### config.mk
export PLATFORM = asap7
export DESIGN_NAME = eth_tx
export DESIGN_NICKNAME = d
export VERILOG_FILES = /design/src/rtl/eth_tx.sv
export SDC_FILE = /design/constraint.sdc
export NUM_CORES = 1
export LEC_CHECK = 0
export BUFFER_PORTS_ARGS = -buffer_cell BUFx2_ASAP7_75t_R
export CORE_MARGIN = 1.2
export CORE_UTILIZATION = 50
export CORNER = WC
export CTS_CLUSTER_DIAMETER = 15
export CTS_CLUSTER_SIZE = 30
export DETAILED_ROUTE_END_ITERATION = 8
export HOLD_SLACK_MARGIN = 15.0
export PLACE_DENSITY = 0.71
export SLEW_MARGIN = 20
export SYNTH_ARGS = -nofsm -noshare
export SYNTH_HDL_FRONTEND = slang
export SYNTH_SLANG_ARGS = --single-unit
### constraint.sdc
# times in ps, capacitances in fF
create_clock -name Clk -period 640 [get_ports Clk]
set_input_delay 96 -clock Clk [delete_from_list [all_inputs] [get_ports Clk]]
set_output_delay 96 -clock Clk [all_outputs]
set_load 2 [all_outputs]
### src/rtl/eth_tx.sv
// RMII transmit framer: preamble/SFD insertion, zero padding, CRC-32 FCS
// and inter-packet gap around a valid/ready byte stream.
module eth_tx #(
    parameter int pPREAMBLE_BYTES  = 7,
    parameter int pMIN_FRAME_BYTES = 60,
    parameter int pIPG_BYTES       = 12
) (
    input  logic       Clk,
    input  logic       Rst,
    input  logic [7:0] Tx_Data,
    input  logic       Tx_Valid,
    input  logic       Tx_Last,
    output logic       Tx_Ready,
    output logic [1:0] Txd,
    output logic       Tx_En,
    output logic       Busy,
    output logic       Underrun
);

    typedef enum logic [2:0] {
        sIdle,
        sPreamble,
        sSfd,
        sData,
        sPad,
        sFcs,
        sIpg
    } state_t;

    localparam logic [31:0] cPoly     = 32'hEDB8_8320;
    localparam logic [7:0]  cPreByte  = 8'h55;
    localparam logic [7:0]  cSfdByte  = 8'hD5;
    localparam logic [15:0] cPreLast  = 16'(pPREAMBLE_BYTES - 1);
    localparam logic [15:0] cIpgLast  = 16'(4 * pIPG_BYTES - 1);
    localparam logic [10:0] cMin      = 11'(pMIN_FRAME_BYTES);

    state_t      state;
    logic [1:0]  dibitCnt;
    logic [15:0] cnt;
    logic [10:0] byteCnt;
    logic        lastByte;
    logic [31:0] shiftReg;
    logic [31:0] crc;
    logic [31:0] crcNext;
    logic [31:0] fcsWord;
    logic        start;

    // Two reflected CRC steps, low bit of the dibit first.
    function automatic logic [31:0] crcDibit(input logic [31:0] c,
                                             input logic [1:0]  d);
        logic [31:0] r;
        logic        fb;
        r = c;
        for (int i = 0; i < 2; i++) begin
            fb = r[0] ^ d[i];
            r  = {1'b0, r[31:1]} ^ (fb ? cPoly : 32'h0);
        end
        return r;
    endfunction

    assign crcNext = crcDibit(crc, Txd);
    assign fcsWord = ~crcNext;

    // A pending frame may start straight out of the last IPG cycle.
    assign start = Tx_Valid &&
                   (state == sIdle ||
                    (state == sIpg && cnt == cIpgLast));

    always_ff @(posedge Clk) begin
        if (Rst) begin
            state    <= sIdle;
            dibitCnt <= 2'd0;
            cnt      <= 16'd0;
            byteCnt  <= 11'd0;
            lastByte <= 1'b0;
            shiftReg <= 32'h0;
            crc      <= 32'h0;
            Txd      <= 2'b00;
            Tx_En    <= 1'b0;
            Tx_Ready <= 1'b0;
            Busy     <= 1'b0;
            Underrun <= 1'b0;
        end else begin
            Tx_Ready <= 1'b0;
            Underrun <= 1'b0;
            Txd      <= shiftReg[1:0];
            shiftReg <= {2'b00, shiftReg[31:2]};
            dibitCnt <= dibitCnt + 2'd1;
            if (state == sData || state == sPad)
                crc <= crcNext;

            if (start) begin
                state    <= sPreamble;
                dibitCnt <= 2'd0;
                cnt      <= 16'd0;
                byteCnt  <= 11'd0;
                lastByte <= 1'b0;
                Txd      <= cPreByte[1:0];
                shiftReg <= {26'h0, cPreByte[7:2]};
                Tx_En    <= 1'b1;
                Busy     <= 1'b1;
            end else if (Tx_Ready) begin
                if (Tx_Valid) begin
                    state    <= sData;
                    lastByte <= Tx_Last;
                    byteCnt  <= (byteCnt == 11'h7FF) ?
                                byteCnt : byteCnt + 11'd1;
                    Txd      <= Tx_Data[1:0];
                    shiftReg <= {26'h0, Tx_Data[7:2]};
                end else begin
                    state    <= sIpg;
                    cnt      <= 16'd0;
                    Tx_En    <= 1'b0;
                    Txd      <= 2'b00;
                    shiftReg <= 32'h0;
                    Underrun <= 1'b1;
                end
            end else begin
                unique case (state)
                    sIdle: begin
                        Txd      <= 2'b00;
                        dibitCnt <= 2'd0;
                    end
                    sPreamble: begin
                        if (dibitCnt == 2'd3) begin
                            if (cnt == cPreLast) begin
                                state    <= sSfd;
                                crc      <= 32'hFFFF_FFFF;
                                Txd      <= cSfdByte[1:0];
                                shiftReg <= {26'h0, cSfdByte[7:2]};
                            end else begin
                                cnt      <= cnt + 16'd1;
                                Txd      <= cPreByte[1:0];
                                shiftReg <= {26'h0, cPreByte[7:2]};
                            end
                        end
                    end
                    sSfd: begin
                        if (dibitCnt == 2'd2)
                            Tx_Ready <= 1'b1;
                    end
                    sData, sPad: begin
                        if (state == sData && dibitCnt == 2'd2 && !lastByte)
                            Tx_Ready <= 1'b1;
                        if (dibitCnt == 2'd3) begin
                            if (byteCnt < cMin) begin
                                state    <= sPad;
                                byteCnt  <= byteCnt + 11'd1;
                                Txd      <= 2'b00;
                                shiftReg <= 32'h0;
                            end else begin
                                state    <= sFcs;
                                cnt      <= 16'd0;
                                Txd      <= fcsWord[1:0];
                                shiftReg <= {2'b00, fcsWord[31:2]};
                            end
                        end
                    end
                    sFcs: begin
                        if (dibitCnt == 2'd3) begin
                            if (cnt == 16'd3) begin
                                state <= sIpg;
                                cnt   <= 16'd0;
                                Tx_En <= 1'b0;
                                Txd   <= 2'b00;
                            end else begin
                                cnt <= cnt + 16'd1;
                            end
                        end
                    end
                    sIpg: begin
                        Txd <= 2'b00;
                        if (cnt == cIpgLast) begin
                            state <= sIdle;
                            cnt   <= 16'd0;
                            Busy  <= 1'b0;
                        end else begin
                            cnt <= cnt + 16'd1;
                        end
                    end
                    default: state <= sIdle;
                endcase
            end
        end
    end

endmodule

==> results of run 1 <==
registers in the layout, indices dropped and copies added (netlist names), 2 cells and up:
register / cells
crc: 32
shiftReg: 30
Txd: 2
dibitCnt: 2
cnt: 16
byteCnt: 11
state: 3
layout make-up:
type | instances | area share
Sequential cell | 101 | 0.361
Clock inverter | 2 | 0.00214
Clock buffer | 14 | 0.0279
Multi-Input combinational cell | 399 | 0.517
Inverter | 61 | 0.0330
Tap cell | 90 | 0.0322
Timing Repair Buffer | 30 | 0.0272
worst max-delay path, stage by stage (launching register included):
cell and delay, ps:
DFFHQNx1 129, INVx1 59, OR3x1 81, NAND2x1 40, AO31x2 41, AO21x1 89, AO32x1 69, OA21x2 33
Yosys cell counts:
| cell type | instances | area, um2 |
|---|---|---|
| NOR3x1 | 1 | 0.160 |
| AND5x1 | 5 | 0.583 |
| AO22x1 | 29 | 3.81 |
| OA21x2 | 17 | 1.74 |
| OA211x2 | 7 | 0.816 |
| AO32x1 | 9 | 1.05 |
| AOI21x1 | 47 | 5.48 |
| INVx2 | 2 | 0.117 |
| AOI221x1 | 1 | 0.204 |
| OR5x1 | 2 | 0.233 |
| NAND2x1 | 26 | 2.27 |
| OR4x1 | 10 | 1.02 |
| AOI211x1 | 1 | 0.175 |
| BUFx6f | 1 | 0.146 |
| AOI22x1 | 2 | 0.292 |
| OA31x2 | 2 | 0.437 |
| AND5x2 | 1 | 0.292 |
| AND2x4 | 1 | 0.146 |
| AND4x1 | 14 | 1.43 |
| AND3x1 | 58 | 5.07 |
| AO221x1 | 2 | 0.292 |
| AND2x2 | 32 | 2.80 |
| NAND3x1 | 1 | 0.160 |
| BUFx4f | 2 | 0.233 |
| AO31x2 | 1 | 0.233 |
| BUFx2 | 44 | 3.21 |
| DFFHQNx1 | 101 | 29.5 |
| INVx1 | 59 | 2.58 |
| OAI21x1 | 8 | 0.933 |
| OR3x1 | 24 | 2.10 |
| XNOR2x2 | 22 | 3.53 |
| OAI22x1 | 1 | 0.146 |
| OR2x2 | 9 | 0.787 |
| XOR2x2 | 3 | 0.481 |
| BUFx3 | 6 | 0.525 |
| AO21x1 | 55 | 4.81 |
| NOR2x1 | 8 | 0.700 |
cells by family after synthesis:
logic type      synth area share
simple gates               0.226
flops                      0.375
buf+inv                   0.0868
xor+xnor                  0.0511
compound gates             0.260
power groups by stage:
| stage | sequential [mW] | clock, mW | combinational (mW) |
|---|---|---|---|
| 2_1_floorplan | 0.154 | 0 | 0.0140 |
| 3_3_place_gp | 0.155 | 0 | 0.0161 |
| 3_5_place_dp | 0.155 | 0 | 0.0162 |
| 4_1_cts | 0.148 | 0.108 | 0.0162 |
| 5_1_grt | 0.148 | 0.112 | 0.0170 |
| 6_report | 0.148 | 0.107 | 0.0162 |
stage by stage:
stage                     hold WS, ps  area, um2  instances  utilization
after floorplan                  79.0       78.4        614            -
after global placement           82.4       79.2        681        0.522
after detailed placement         83.3       79.2        681        0.522
after CTS                        27.4       81.6        697        0.539
after global routing             22.9       81.6        697        0.539
final                            31.2       81.6        697        0.539
layer usage:
layer / vias to the layer above / track usage / wire (um)
M6: 0 / 0 / 0
M2: 2897 / 0.196 / 597
M5: 0 / 0.0182 / 33
M1: 2112 / - / -
M4: 31 / 0.0248 / 131
M3: 296 / 0.153 / 686
M7: - / 0 / 0
worst paths after layout:
path                                  start          end  slack, ps  cells past startpoint
worst max register to register     state[0]      cnt[13]         77                      7
worst max-delay path               state[0]      cnt[13]         77                      7
worst min-delay path             Tx_Data[1]       Txd[1]         31                      2
worst min register to register  byteCnt[10]  byteCnt[10]         83                      1
==> results.toml, run 1 <==
[grt]
grt_pass1_vias = 4853
grt_max_degree = 38
gr-usage-all-layers = 0.0806
grt_pass1_wl_mm = 2.37
grt_remaining_overflow = 0

[final_layout]
multi_input_comb_area_um2 = 42.2
nNetsFinal = 614
antenna_cells = 0
final_cell_mix = "DFFHQNx1 (101), INVx1 (59), AND3x1 (58)"
drive_gt1_frac = 0.236
register_area_um2 = 29.5
syn_to_final_growth_pct = 4.05
layout_commonest_cell = "DFFHQNx1"
fill_cells = 772

[synth]
postSynthAreaPerCell_um2 = 0.128
syn_area_um2 = 78.4
synthDistinctLibCells = 37
seq_area_frac_synth = 0.375
syn_nets = 626
synth_cells = 614
ys_warn_count = 1
synth-seq-cells = 101

[die]
core_region_area_um2 = 152
start_util = 0.518
fp.dieH_um = 14.9
die_x_um = 14.9
num_io_pins = 18
die-area_um2 = 223
placementRows = 45

[drt]
first_pass_iters = 4
dr_total_vias = 5336
viasPerCell = 7.66
finalWirelength_mm = 1.45
drc = 0
drt_iter0_markers = 121
wl_per_cell_um = 2.08
antenna_left = 0

[placement]
hpwl_um = 957
place_ws_ps = 86.4
place.gp.congestion = 0.548
io_buffer_count = 17

[power]
swShare = 0.219
p_int_mw = 0.210
power_frac_clock = 0.394
finalPower_mw = 0.271
switchingPower_mw = 0.0594
p_seq_frac = 0.547
p_per_area_mw_per_mm2 = 3320
vdd_drop_max_uv = 1610
power_frac_comb = 0.060
power.leakage_nw = 1120

[worst_setup_path]
crit_required_ps = 718
criticalPathCategory = "reg2reg"
arrival_ps = 641
startpoint_type = "flip-flop"
end_kind = "flip-flop"
path_max_fanout = 12

[flow_run]
cap_violations = 0

[cts]
ctsResizeCount = 0
path_clk_slew_ps = 43
cts_buffers = 9
cts_tree = "done"
clkLatencyLatePin_ps = 98
clock_path_buffers = 2
cts_num_sinks = 101
postCtsHoldBufs = 0
cts-root-buf = "BUFx4"
htree_num_levels = 3
cts_setup_buffers = 0

[timing]
min_period_ps = 563
max_slew.worst_pin.slew_ps = 220
max-slew-margin-rel = 0.312
slew_violations = 0
fmax_mhz = 1780
rsz0062_at_grt = "false"
final-setup-viol-count = 0
fin_crit_sh = 0.879
hold_viol_final = 0
fin_setup_tns_ps = 0
clock_skew_ps = 7.75
worst_slack_ps = 77.4

[min_path]
hp-class = "in2reg"

[status]
status = "finished, final reports clean"
Power figures use the tool's default switching activity.
==> run 2, diff against run 1 <==
--- a/config.mk
+++ b/config.mk
@@ -7,13 +7,13 @@
 export LEC_CHECK = 0
 export BUFFER_PORTS_ARGS = -buffer_cell BUFx2_ASAP7_75t_R
 export CORE_MARGIN = 1.2
-export CORE_UTILIZATION = 50
+export CORE_UTILIZATION = 55
 export CORNER = WC
 export CTS_CLUSTER_DIAMETER = 15
 export CTS_CLUSTER_SIZE = 30
 export DETAILED_ROUTE_END_ITERATION = 8
 export HOLD_SLACK_MARGIN = 15.0
-export PLACE_DENSITY = 0.71
+export PLACE_DENSITY = 0.76
 export SLEW_MARGIN = 20
 export SYNTH_ARGS = -nofsm -noshare
 export SYNTH_HDL_FRONTEND = slang
==> run 2 against run 1 <==
Net effect: sequential power is essentially flat; clock skew about the same; power fell by 4.8%; largest cell class unchanged.
==> results.toml, run 2 (synthesis results as in run 1) <==
[timing]
min_period_ps = 552
final-setup-viol-count = 0
max_slew.worst_pin.slew_ps = 208
fin_crit_sh = 0.862
rsz0062_at_grt = "false"
whs_ps = 27.5
fmax_mhz = 1810
fin_setup_tns_ps = 0
max-slew-margin-rel = 0.350
worst_slack_ps = 88.2
slew_violations = 0
clock_skew_ps = 7.77
hold_viol_final = 0

[cts]
cts-root-buf = "BUFx4"
clkLatencyLatePin_ps = 98
postCtsHoldBufs = 0
path_clk_slew_ps = 43
cts_buffers = 9
clock_path_buffers = 2
cts_setup_buffers = 0
ctsResizeCount = 0
cts_num_sinks = 101
cts_tree = "done"
htree_num_levels = 3

[drt]
drc = 0
dr_wl_m4_um = 93
antenna_left = 0
wl_per_cell_um = 1.96
drt_iter0_markers = 96
dr_total_vias = 5230
m2_length_um = 527
first_pass_iters = 4
finalWirelength_mm = 1.36
wl_m3_um = 705
viasPerCell = 7.55

[worst_setup_path]
rrSetupSlack_ps = 88
arrival_ps = 649
path_max_fanout = 28
r2r-end = "shiftReg[3]"
max_stage_delay_ps = 89
crit_required_ps = 737
reg2regPathDepth = 8
slowest_stage = "OR3x1"
crit_chain = "INVx1, OR3x1, BUFx3, AOI211x1, BUFx3, AO22x1, AO22x1, AND2x2"
timing.rr.start = "state[2]"
criticalPathCategory = "reg2reg"
startpoint_type = "flip-flop"
end_kind = "flip-flop"

[grt]
grtUsagem2 = 0.178
grt_pass1_wl_mm = 2.28
grt_pass1_vias = 4929
grt_max_degree = 38
grt_util_m4 = 0.0263
grt-busiest-layer = "M2"
grt_remaining_overflow = 0
use_m3 = 0.176
gr-usage-all-layers = 0.0829

[status]
status = "finished, final reports clean"

[final_layout]
drive_gt1_frac = 0.236
finalNonFillerCells = 693
regMostFlops = "crc"
largest_reg_flops = 32
nNetsFinal = 615
reg_top3 = "crc: 32 flops, shiftReg: 30 flops, cnt: 16 flops"
finish.utilization = 0.589
final_cell_mix = "DFFHQNx1 (101), INVx1 (59), AND3x1 (58)"
antenna_cells = 0
syn_to_final_growth_pct = 3.59
stdcell_area_um2 = 81.3
fill_cells = 701
layout_commonest_cell = "DFFHQNx1"

[die]
start_util = 0.569
fp.dieH_um = 14.3
placementRows = 43
die_x_um = 14.3
num_io_pins = 18
core_region_area_um2 = 138
die-area_um2 = 206

[min_path]
holdPathEnd = "shiftReg[5]"
hp-class = "in2reg"
hold_depth = 3
worstHoldStart = "Tx_Data[7]"

[power]
finalPower_mw = 0.258
vdd_drop_max_uv = 1550
p_per_area_mw_per_mm2 = 3170
power.leakage_nw = 1110

[placement]
placed_cells = 678
place_ws_ps = 97.1
place.gp.congestion = 0.555
hpwl_um = 910
place_area_um2 = 79.2
io_buffer_count = 17

[flow_run]
cap_violations = 0
run 2: per-layer routing:
layer | part of all wire | up-vias
M4 | 0.068 | 36
M1 | - | 2113
M6 | 0 | 0
M7 | 0 | -
M2 | 0.39 | 2847
M3 | 0.52 | 234
M5 | 0.025 | 0
run 2: worst max path at each step:
stage	start	endpoint	slack, ps
floorplan	cnt[0]	cnt[15]	148
global placement	cnt[0]	cnt[8]	107
global route	state[2]	shiftReg[3]	71
CTS	state[2]	shiftReg[3]	89
detailed placement	state[2]	shiftReg[3]	97
finish	state[2]	shiftReg[3]	88
run 2: where the power goes:
part           leakage, nW  switching [mW]  internal (mW)  total (mW)
logic                  821         0.00903        0.00650      0.0164
registers              255        0.000656          0.147       0.148
clock network         38.1          0.0464         0.0472      0.0937
run 2: final cells by class:
class	instances	area, um2	area share
clock buffer	14	2.00	0.0246
clock inverter	1	0.0729	0.000897
inverter	61	2.70	0.0332
multi-input combinational	399	42.2	0.519
sequential	101	29.5	0.362
tap	86	2.51	0.0309
timing repair buffer	31	2.35	0.0289
run 2: worst max-delay path: cells and delay by family, from the launching register on:
kind,cells,cell delay [ps]
flip-flops,1,88
buffers and inverters,3,192
AND/OR/NAND/NOR,2,119
AO/OA/AOI/OAI,3,146
